--- src/rtl/reset_sequencer.sv ---
// Reset sequencer for the P1V core: merges pushbutton, Prop Plug and PLL lock into p1v_resn.
// Optional RESET_SEQ_CAUSE_EN builds the last-cause and reset-count registers.
module reset_sequencer #(
  parameter int DEBOUNCE_CYCLES = 160_000,
  parameter int STRETCH_CYCLES  = 8_000_000
) (
  input  logic       clock,
  input  logic       res,
  input  logic       button_n,
  input  logic       plug_resn,
  input  logic       pll_locked,
  output logic       p1v_resn,
  output logic       running,
  output logic [1:0] cause,
  output logic [7:0] reset_count
);

  localparam int DB_W = $clog2(DEBOUNCE_CYCLES + 1);
  localparam int ST_W = $clog2(STRETCH_CYCLES + 1);
  localparam logic [DB_W-1:0] DB_LAST = DB_W'(DEBOUNCE_CYCLES - 1);
  localparam logic [ST_W-1:0] ST_LAST = ST_W'(STRETCH_CYCLES - 1);

  // Bit order {lock, plug, button}; lock idles low, the two active-low pins idle high.
  localparam logic [2:0] SYNC_INIT = 3'b011;

  typedef enum logic [2:0] {
    HOLD,
    WAIT_LOCK,
    STRETCH,
    RUN,
    PLUG
  } state_t;

  wire  [2:0] sync_in;
  wire  [2:0] sync_out;
  logic       button_s;
  logic       plug_s;
  logic       lock_s;

  assign sync_in = {pll_locked, plug_resn, button_n};

  genvar gi;
  generate
    for (gi = 0; gi < 3; gi++) begin : g_sync
      logic meta_reg;
      logic sync_reg;
      always_ff @(posedge clock) begin
        if (res) begin
          meta_reg <= SYNC_INIT[gi];
          sync_reg <= SYNC_INIT[gi];
        end else begin
          meta_reg <= sync_in[gi];
          sync_reg <= meta_reg;
        end
      end
      assign sync_out[gi] = sync_reg;
    end
  endgenerate

  assign button_s = sync_out[0];
  assign plug_s   = sync_out[1];
  assign lock_s   = sync_out[2];

  logic            btn_db;
  logic [DB_W-1:0] db_cnt_reg;

  always_ff @(posedge clock) begin
    if (res) begin
      btn_db     <= 1'b1;
      db_cnt_reg <= '0;
    end else if (button_s == btn_db) begin
      db_cnt_reg <= '0;
    end else if (db_cnt_reg == DB_LAST) begin
      btn_db     <= ~btn_db;
      db_cnt_reg <= '0;
    end else begin
      db_cnt_reg <= db_cnt_reg + 1'b1;
    end
  end

  state_t          state_reg;
  state_t          state_next;
  logic            stretch_restart;
  logic [ST_W-1:0] st_cnt_reg;
  logic            p1v_resn_reg;
  logic            running_reg;

  always_comb begin
    state_next      = state_reg;
    stretch_restart = 1'b0;
    case (state_reg)
      HOLD: state_next = WAIT_LOCK;
      WAIT_LOCK: begin
        if (lock_s) state_next = STRETCH;
      end
      STRETCH: begin
        if (!lock_s) begin
          state_next = WAIT_LOCK;
        end else if (!btn_db || !plug_s) begin
          stretch_restart = 1'b1;
        end else if (st_cnt_reg == ST_LAST) begin
          state_next = RUN;
        end
      end
      RUN: begin
        if (!lock_s)      state_next = WAIT_LOCK;
        else if (!btn_db) state_next = STRETCH;
        else if (!plug_s) state_next = PLUG;
      end
      PLUG: begin
        // Plug release skips the stretch; the button still forces one.
        if (!lock_s)      state_next = WAIT_LOCK;
        else if (!btn_db) state_next = STRETCH;
        else if (plug_s)  state_next = RUN;
      end
      default: state_next = HOLD;
    endcase
  end

  always_ff @(posedge clock) begin
    if (res) begin
      state_reg    <= HOLD;
      st_cnt_reg   <= '0;
      p1v_resn_reg <= 1'b0;
      running_reg  <= 1'b0;
    end else begin
      state_reg <= state_next;
      if ((state_next != state_reg) || stretch_restart) begin
        st_cnt_reg <= '0;
      end else if (state_reg == STRETCH) begin
        st_cnt_reg <= st_cnt_reg + 1'b1;
      end
      p1v_resn_reg <= (state_next == RUN);
      running_reg  <= (state_next == RUN);
    end
  end

  assign p1v_resn = p1v_resn_reg;
  assign running  = running_reg;

`ifdef RESET_SEQ_CAUSE_EN
  logic [1:0] cause_reg;
  logic [7:0] count_reg;
  logic       leave_run;

  assign leave_run = (state_reg == RUN) && (state_next != RUN);

  always_ff @(posedge clock) begin
    if (res) begin
      cause_reg <= 2'd0;
      count_reg <= 8'd0;
    end else if (leave_run) begin
      case (state_next)
        WAIT_LOCK: cause_reg <= 2'd1;
        STRETCH:   cause_reg <= 2'd2;
        default:   cause_reg <= 2'd3;
      endcase
      if (count_reg != 8'hFF) count_reg <= count_reg + 1'b1;
    end
  end

  assign cause       = cause_reg;
  assign reset_count = count_reg;
`else
  assign cause       = 2'd0;
  assign reset_count = 8'd0;
`endif

endmodule

--- config.mk ---
export PLATFORM = ihp-sg13g2
export DESIGN_NAME = reset_sequencer
export DESIGN_NICKNAME = d
export VERILOG_FILES = /design/src/rtl/reset_sequencer.sv
export SDC_FILE = /design/constraint.sdc
export NUM_CORES = 1
export LEC_CHECK = 0
export BUFFER_PORTS_ARGS = -buffer_cell sg13g2_buf_1
export CAP_MARGIN = 20
export CORE_UTILIZATION = 40
export DETAILED_ROUTE_END_ITERATION = 16
export PLACE_DENSITY_LB_ADDON = 0.08
export REMOVE_ABC_BUFFERS = 1
export SLEW_MARGIN = 20
export SYNTH_ARGS = -nofsm -noshare
export SYNTH_HDL_FRONTEND = slang
export SYNTH_SLANG_ARGS = --single-unit
--- constraint.sdc ---
create_clock -name clock -period 1.5 [get_ports clock]
set_input_delay 0.225 -clock clock [delete_from_list [all_inputs] [get_ports clock]]
set_output_delay 0.225 -clock clock [all_outputs]
set_load 0.005 [all_outputs]
==> flow_metrics.tcl, run 1 <==
set metrics [dict create \
    post_synth_inst_count 275 \
    drt_first_pass_iters 4 \
    pwr_density_cell_nw_per_um2 451 \
    synth_sequential_area_ratio_pct 52.4 \
    route.final.wire_length_um 6670 \
    max_slew_margin_pct 87.6 \
    setup_viol 0 \
    fin_ws_ns 0.154 \
    pins_over_their_fanout_limit 0 \
    timing.setup.tns_ns 0 \
    cts.sinks 52 \
    total_i_o_pin_count 17 \
    place_congestion 0.474 \
    row_count 28 \
    number_of_slew_limit_violations_in_the_final_report 0 \
    synth_top_cell_by_area "sg13g2_dfrbpq_1" \
    cap_violations 0 \
    drt-vias-per-instance 5.35 \
    synth_top_cells_by_area "sg13g2_dfrbpq_1 (52%), sg13g2_xor2_1 (9.0%), sg13g2_nor3_1 (4.3%)" \
    syn_area_um2 4860 \
    grt_use_total_pct 4.72 \
    syn2layout_area_growth_pct 12.5 \
    clock_tree_from_tritoncts "built" \
    placeableCoreArea_um2 11600 \
    synth-main-ff-cell "sg13g2_dfrbpq_1" \
    synth_cell_type_count 32 \
    endpoint_kind "flop" \
    drt_iter0_markers 67 \
    antenna_violating_nets_left 0 \
    grt_first_pass_wirelength_um 11600 \
    synth.top_cells.by_count "sg13g2_dfrbpq_1 (52), sg13g2_xor2_1 (30), sg13g2_nor2_1 (25)" \
    finalWorstPathRequiredPeriod_ns 1.35 \
    maxClockFrequency_ghz 0.743 \
    worstMarginPinSlew_ns 0.311 \
    leakage_power_nw 402 \
    synth_most_common_cell "sg13g2_dfrbpq_1" \
    clock_path_buffers 2 \
    metal2_length_um 3670 \
    numCtsBuffers 9 \
    critPathMaxFanout 5 \
    synth.top_cell.area_share_pct 52.4 \
    cts_hold_buf 0 \
    design.die.area_um2 21100 \
    grt_max_degree 9 \
    worst_ep_required_time_ns 1.60 \
    place.detailed.hpwl_um 4940 \
    critical_path.startpoint_type "flop" \
    metal3RoutedLength_um 2960 \
    cts_htree_levels 3 \
    largest_reg_flops 23 \
    power_mw 2.47 \
    root_buffer "sg13g2_buf_4" \
    insertedDiodeCount 0 \
    irDropWorstVdd_mv 4.03 \
    grt_pass1_vias 2048 \
    tapcell.inserted 0 \
    critical_path_data_arrival_time_ns 1.45 \
    worst_hold_path_type "in2reg" \
    finish.net_count 358 \
    timing_hold_violations_final 0 \
    detailroute.wirelength.metal4_um 40 \
    detailedPlace.worstSlack_ns 0.0224 \
    average_size_of_a_mapped_cell_um2 17.7 \
    worst-setup-path-type "reg2reg" \
    hold_ws_ns 0.135 \
    postSynthRegisterBits 52 \
    rsz0062_at_grt "false" \
    die_h_um 145 \
    io_buffers 6 \
    detailroute.via_count 1899 \
    clock_latency_ns 0.23 \
    min_period_over_period_pct 89.7 \
    proportion_of_layout_cells_with_a_drive_suffix_above_1_pct 6.48 \
    chipWidth_um 145 \
    number_of_antenna_violations_at_the_first_check_in_global_routing 0 \
    status "complete, no violations" \
    initial_core_util_pct 41.8 \
    synthesis.yosys.warnings 1 \
    post-route-drc-count 0 \
    fin_skew_ns 0.00540 \
    global_route.overflow_total 0 \
    drt-wirelength-per-cell_um 18.8 \
    path_clk_slew_ns 0.05 \
]
[layer usage]
metal / global-route usage (%) / part of all wire (%) / vias up
Metal1: - / - / 1070
Metal2: 11.6 / 55 / 817
Metal3: 7.70 / 44 / 12
Metal4: 0 / 0.60 / 0
Metal5: 0 / 0 / -
[where the power goes]
group          switching (mW)  internal (mW)
logic                  0.0535         0.0212
clock network           0.297          0.229
registers             0.00565           1.86
[final timing paths]
kind | slack [ns] | startpoint | to | depth (start not counted)
setup reg to reg | 0.15 | st_cnt_reg[1] | st_cnt_reg[10] | 6
hold reg to reg | 0.26 | g_sync[2].meta_reg | g_sync[2].sync_reg | 1
hold / removal | 0.13 | pll_locked | g_sync[2].meta_reg | 2
setup / recovery | 0.15 | st_cnt_reg[1] | st_cnt_reg[10] | 6
[cells by family after synthesis]
logic type | count (synthesis) | share of synthesized area (%)
compound gates | 13 | 2.57
xor+xnor | 41 | 12.2
buf+inv | 26 | 4.81
flops | 52 | 52.4
mux | 2 | 0.746
other cells | 2 | 0.298
simple gates | 139 | 27.0
[timing repair]
action	in CTS	in global routing
endpoints found under the setup margin	0	16
resized for setup	0	2
setup buffers	0	2
[stage by stage]
stage,utilization (%),area [um2],std cells
6_report,47.1,5470,355
5_1_grt,47.1,5470,355
4_1_cts,46.9,5460,353
3_5_place_dp,45.6,5300,340
3_3_place_gp,45.6,5300,340
2_1_floorplan,-,5090,314
[critical path, stage by stage (launching register included)]
cell and delay, ns:
sg13g2_dfrbpq_1 0.22, sg13g2_nand4_1 0.22, sg13g2_buf_1 0.14, sg13g2_nor4_2 0.25, sg13g2_nand4_1 0.19, sg13g2_xor2_1 0.13
sg13g2_nor3_1 0.07
[layout make-up]
cell class	instances	area [um2]
Sequential cell	52	2550
Timing Repair Buffer	28	227
Tie cell	62	450
Fill cell	689	6160
Multi-Input combinational cell	195	2070
Clock buffer	9	131
Inverter	5	27.2
Clock inverter	4	21.8
[placed cells by master, fill, tap and decap left out, types with 3 or more instances in the layout]
cell type,Yosys,layout
sg13g2_nor3_2,4,4
sg13g2_inv_1,5,9
sg13g2_tielo,1,10
sg13g2_nor2b_1,6,6
sg13g2_nor2_1,25,25
sg13g2_nor4_1,6,6
sg13g2_buf_1,15,23
sg13g2_tiehi,1,52
sg13g2_o21ai_1,6,6
sg13g2_dfrbpq_1,52,51
sg13g2_and4_1,3,3
sg13g2_buf_2,3,4
sg13g2_and2_1,5,5
sg13g2_nand2_1,19,19
sg13g2_a21oi_1,5,5
sg13g2_nand2b_1,5,5
sg13g2_buf_4,0,9
sg13g2_nor3_1,23,23
sg13g2_nand3_1,14,14
sg13g2_or2_1,6,6
sg13g2_nand4_1,15,15
sg13g2_xnor2_1,11,11
sg13g2_xor2_1,30,30
Power figures use the tool's default switching activity.
==> inputs of run 2 (changes only) <==
--- a/config.mk
+++ b/config.mk
@@ -5,7 +5,7 @@
 export SDC_FILE = /design/constraint.sdc
 export NUM_CORES = 1
 export LEC_CHECK = 0
-export BUFFER_PORTS_ARGS = -buffer_cell sg13g2_buf_1
+export BUFFER_PORTS_ARGS = -buffer_cell sg13g2_buf_2
 export CAP_MARGIN = 20
 export CORE_UTILIZATION = 40
 export DETAILED_ROUTE_END_ITERATION = 16
==> run 2 against run 1 <==
- critical path depth increased by 2
- combinational power shrank 0.7%
- global-route usage is 0.17 points lower
- sequential share of layout area decreased by 0.13 points
- final area is 0.20% higher
- count of clock-buffer cells in the layout is the same
- clock power increased by 1%
- die area unchanged
- non-clock buffer count is 2 lower
- worst setup slack lost 0.026 ns
- register-to-register slack worse by 0.03 ns
- sequential power hardly changed
- largest cell class unchanged
==> flow_metrics.tcl, run 2 (same netlist as run 1, synthesis figures left out) <==
set metrics [dict create \
    pins_over_their_fanout_limit 0 \
    clock_path_buffers 2 \
    proportion_of_layout_cells_with_a_drive_suffix_above_1_pct 8.78 \
    path_clk_slew_ns 0.05 \
    irDropWorstVdd_mv 3.44 \
    critical_path.startpoint_type "flop" \
    initial_core_util_pct 41.8 \
    route.final.wire_length_um 6640 \
    maxClockFrequency_ghz 0.729 \
    io_buffers 6 \
    grt_max_degree 9 \
    root_buffer "sg13g2_buf_4" \
    final_core_utilization_pct 47.1 \
    worst-setup-path-type "reg2reg" \
    tapcell.inserted 0 \
    power_mw 2.48 \
    detailroute.via_count 1870 \
    placeableCoreArea_um2 11600 \
    most-common-layout-cells "sg13g2_dfrbpq_1 (52), sg13g2_tiehi (52), sg13g2_xor2_1 (30)" \
    critical_path_data_arrival_time_ns 1.49 \
    worst_ep_required_time_ns 1.62 \
    detailed_place.area_um2 5300 \
    number_of_antenna_violations_at_the_first_check_in_global_routing 0 \
    cts_htree_levels 3 \
    global_route.overflow_total 0 \
    critPathMaxFanout 7 \
    syn2layout_area_growth_pct 12.8 \
    setup_viol 0 \
    number_of_slew_limit_violations_in_the_final_report 0 \
    die_h_um 145 \
    antenna_violating_nets_left 0 \
    post-route-drc-count 0 \
    leakage_power_nw 398 \
    drt_iter0_markers 81 \
    drt-wirelength-per-cell_um 18.8 \
    drt-vias-per-instance 5.30 \
    status "complete, no violations" \
    worst_hold_path_type "in2reg" \
    finish.net_count 356 \
    max_slew_margin_pct 87.9 \
    pwr_density_cell_nw_per_um2 452 \
    place_congestion 0.474 \
    largest_reg_flops 23 \
    chipWidth_um 145 \
    timing_hold_violations_final 0 \
    clock_latency_ns 0.24 \
    grt_use_total_pct 4.54 \
    design.die.area_um2 21100 \
    worstMarginPinSlew_ns 0.303 \
    min_period_over_period_pct 91.5 \
    numCtsBuffers 9 \
    total_i_o_pin_count 17 \
    cts.sinks 52 \
    critical_path_cell_with_the_highest_stage_delay "sg13g2_dfrbpq_1" \
    place.detailed.hpwl_um 5000 \
    drt_first_pass_iters 4 \
    cells_traversed_along_the_worst_timing_path "nand4_1, buf_2, nor2_1, nand4_1, a221oi_1, buf_2, buf_1, nor3_1" \
    layout.cell_area.non_filler_um2 5480 \
    cap_violations 0 \
    fin_skew_ns 0.00484 \
    largest_stage_delay_on_the_critical_path_ns 0.23 \
    clock_tree_from_tritoncts "built" \
    grt_pass1_vias 1953 \
    endpoint_kind "flop" \
    row_count 28 \
    cts_hold_buf 0 \
    rsz0062_at_grt "false" \
    finalWorstPathRequiredPeriod_ns 1.37 \
    insertedDiodeCount 0 \
    grt_first_pass_wirelength_um 10900 \
]
## run 2: critical path, delay by kind of cell (launching register included)
family | cells | cell delay (ns)
AND/OR/NAND/NOR | 4 | 0.45
AO/OA/AOI/OAI | 1 | 0.18
flip-flops | 1 | 0.23
buffers and inverters | 3 | 0.40
## run 2: path summary, 6_finish.rpt
kind                      startpoint                 end  slack (ns)  cells after the start
hold / removal            pll_locked  g_sync[2].meta_reg        0.13                      2
setup / recovery       st_cnt_reg[0]       st_cnt_reg[8]        0.13                      8
setup reg to reg       st_cnt_reg[0]       st_cnt_reg[8]        0.13                      8
hold reg to reg   g_sync[2].meta_reg  g_sync[2].sync_reg        0.27                      1
## run 2: repair_timing
| action | CTS | global route |
|---|---|---|
| gates cloned | 0 | 0 |
| endpoints found under the setup margin | 4 | 22 |
| gates resized for setup | 0 | 2 |
| pin swaps | 1 | 3 |
| endpoints found under the hold margin | 0 | 0 |
| setup buffers | 0 | 2 |
## run 2: layout make-up
type	count	area, um2
fillers	700	6150
flip-flops and latches	52	2550
multi-input cells	195	2080
tie cells	62	450
repair buffers	26	225
clock buffers	9	131
inverters	5	27.2
clock inverters	4	21.8
## run 2: per-stage QoR
stage	worst slack (ns)	hold slack [ns]	TNS (ns)	instances
2_1_floorplan	-0.269	0.243	-6.16	314
3_3_place_gp	0.0764	0.252	0	338
3_5_place_dp	0.00854	0.254	0	338
4_1_cts	0.00204	0.122	0	351
5_1_grt	0.0201	0.107	0	353
6_report	0.128	0.135	0	353
## run 2: report_power, final
| part | internal [mW] | total [mW] | switching [mW] |
|---|---|---|---|
| clock | 0.229 | 0.533 | 0.303 |
| sequential | 1.86 | 1.87 | 0.00600 |
| combinational | 0.0216 | 0.0742 | 0.0526 |
| total | 2.11 | 2.48 | 0.362 |
## run 2: per-layer routing
layer / wire [um] / GRT usage [%]
Metal2: 3590 / 11.1
Metal3: 2990 / 7.52
Metal4: 60 / 0
Metal5: 0 / 0
==> inputs of run 3 (changes only) <==
--- a/config.mk
+++ b/config.mk
@@ -7,7 +7,7 @@
 export LEC_CHECK = 0
 export BUFFER_PORTS_ARGS = -buffer_cell sg13g2_buf_2
 export CAP_MARGIN = 20
-export CORE_UTILIZATION = 40
+export CORE_UTILIZATION = 35
 export DETAILED_ROUTE_END_ITERATION = 16
 export PLACE_DENSITY_LB_ADDON = 0.08
 export REMOVE_ABC_BUFFERS = 1
==> run 3 against run 2 <==
- sequential share of layout area is 0.12 points lower
- routed wire length rose by 0.72%
- first-iteration DRC count is 43% higher
- final area grew 0.26%
- combinational power rose by 13%
- flip-flop and latch count stayed put
- sequential power barely moved
- worst setup slack improved by 0.039 ns
- register-to-register slack better by 0.04 ns
- critical path depth shrank 1
- count of clock-buffer cells in the layout unchanged
- highest routed layer unchanged
==> flow_metrics.tcl, run 3 (same netlist as run 1, synthesis figures left out) <==
set metrics [dict create \
    status "complete, no violations" \
    place.detailed.hpwl_um 5030 \
    regToRegSetupSlack_ns 0.17 \
    place_congestion 0.463 \
    worst_ep_required_time_ns 1.61 \
    total_i_o_pin_count 17 \
    switching_share_pct 14.3 \
    grt_first_pass_wirelength_um 11800 \
    finish.net_count 356 \
    detailroute.via_count 1847 \
    initial_core_util_pct 36.5 \
    hold_ws_ns 0.142 \
    global_route.overflow_total 0 \
    tapcell.inserted 0 \
    design.die.area_um2 23400 \
    place_inst 339 \
    placeableCoreArea_um2 13300 \
    die_h_um 153 \
    grt_pass1_vias 2027 \
    most-common-layout-cells "sg13g2_dfrbpq_1 (52), sg13g2_tiehi (52), sg13g2_xor2_1 (30)" \
    route.final.wire_length_um 6690 \
    instances_no_fill 353 \
    syn2layout_area_growth_pct 13.1 \
    irDropWorstVdd_mv 7.34 \
    worstMarginPinSlew_ns 0.301 \
    p_int_mw 2.12 \
    layout.cell_area.non_filler_um2 5500 \
    numCtsBuffers 9 \
    pwr_density_cell_nw_per_um2 450 \
    worst_hold_path_type "in2reg" \
    chipWidth_um 153 \
    power.net_switching_mw 0.354 \
    clock_path_buffers 2 \
    timing_hold_violations_final 0 \
    path_clk_slew_ns 0.05 \
    critical_path_data_arrival_time_ns 1.45 \
    critPathMaxFanout 7 \
    post-route-drc-count 0 \
    critical_path.startpoint_type "flop" \
    pins_over_their_fanout_limit 0 \
    largest_reg_flops 23 \
    detailed_place.area_um2 5330 \
    max_slew_margin_pct 88.0 \
    clock_tree_from_tritoncts "built" \
    drt-wirelength-per-cell_um 19.0 \
    power_frac_clock_pct 21.2 \
    drt-vias-per-instance 5.23 \
    drt_iter0_markers 116 \
    cts_hold_buf 0 \
    combinationalPowerShare_pct 3.4 \
    io_buffers 6 \
    maxClockFrequency_ghz 0.750 \
    leakage_power_nw 502 \
    number_of_antenna_violations_at_the_first_check_in_global_routing 0 \
    rsz0062_at_grt "false" \
    endpoint_kind "flop" \
    antenna_violating_nets_left 0 \
    setup_viol 0 \
    grt_use_total_pct 4.37 \
    grt_max_degree 9 \
    finalWorstPathRequiredPeriod_ns 1.33 \
    number_of_slew_limit_violations_in_the_final_report 0 \
    cts.sinks 52 \
    worst-setup-path-type "reg2reg" \
    clock_latency_ns 0.23 \
    root_buffer "sg13g2_buf_4" \
    proportion_of_layout_cells_with_a_drive_suffix_above_1_pct 7.93 \
    cts_htree_levels 3 \
    seq_power_share_pct 75.4 \
    insertedDiodeCount 0 \
    drt_first_pass_iters 4 \
    fin_skew_ns 0.00267 \
    cap_violations 0 \
    row_count 30 \
    min_period_over_period_pct 88.9 \
]
==> run 3: cell count changes in the layout (fill, tap and decap cells not counted) <==
cell / previous run / this run
sg13g2_buf_2: 11 / 7
sg13g2_buf_1: 14 / 16
sg13g2_nor4_2: 3 / 2
sg13g2_buf_8: 1 / 3
sg13g2_nor4_1: 5 / 6
==> run 3: final timing paths <==
path	start	to	cells after the start
worst max-delay path	btn_db	st_cnt_reg[19]	7
worst min-delay path	pll_locked	g_sync[2].meta_reg	2
worst max register to register	btn_db	st_cnt_reg[19]	7
worst min register to register	g_sync[2].meta_reg	g_sync[2].sync_reg	1
==> run 3: layer usage <==
layer   up-vias  global-route usage [%]  routed length, um
Metal1     1063                       -                  -
Metal2      782                    11.1               3850
Metal3        2                    6.84               2840
Metal4        0                       0                  5
Metal5        -                       0                  0
==> run 3: power by group through the flow <==
| stage | Combinational (mW) | Clock (mW) | Sequential, mW |
|---|---|---|---|
| after floorplan | 0.0464 | 0 | 1.89 |
| after global placement | 0.0826 | 0 | 1.89 |
| after detailed placement | 0.0820 | 0 | 1.89 |
| after CTS | 0.0822 | 0.554 | 1.87 |
| after global routing | 0.0970 | 0.607 | 1.86 |
| final | 0.0841 | 0.524 | 1.87 |
==> run 3: area by class of cell <==
type | instances | area [um2]
Sequential cell | 52 | 2550
Multi-Input combinational cell | 195 | 2070
Inverter | 5 | 27.2
Timing Repair Buffer | 26 | 250
Fill cell | 843 | 7840
Tie cell | 62 | 450
Clock inverter | 4 | 21.8
Clock buffer | 9 | 131
==> run 3: stage by stage <==
stage | util, % | TNS, ns | setup WS, ns | power (mW)
global route | 41.2 | 0 | 0.0150 | 2.57
global placement | 40.0 | 0 | 0.116 | 1.98
CTS | 41.1 | 0 | 0.0918 | 2.50
floorplan | - | -6.16 | -0.269 | 1.94
finish | 41.2 | 0 | 0.167 | 2.48
detailed placement | 40.0 | 0 | 0.110 | 1.98
==> run 3: critical path: stages, from the launching register on <==
cell,delay (ns)
sg13g2_dfrbpq_1,0.25
sg13g2_nand2_2,0.10
sg13g2_nor4_1,0.16
sg13g2_nand4_1,0.19
sg13g2_a221oi_1,0.22
sg13g2_buf_8,0.14
sg13g2_buf_1,0.10
sg13g2_nor3_1,0.05
==> run 3: timing repair <==
| action | in CTS | in global routing |
|---|---|---|
| gates resized for setup | 0 | 1 |
| setup buffers | 0 | 1 |
| endpoints found under the setup margin | 0 | 20 |
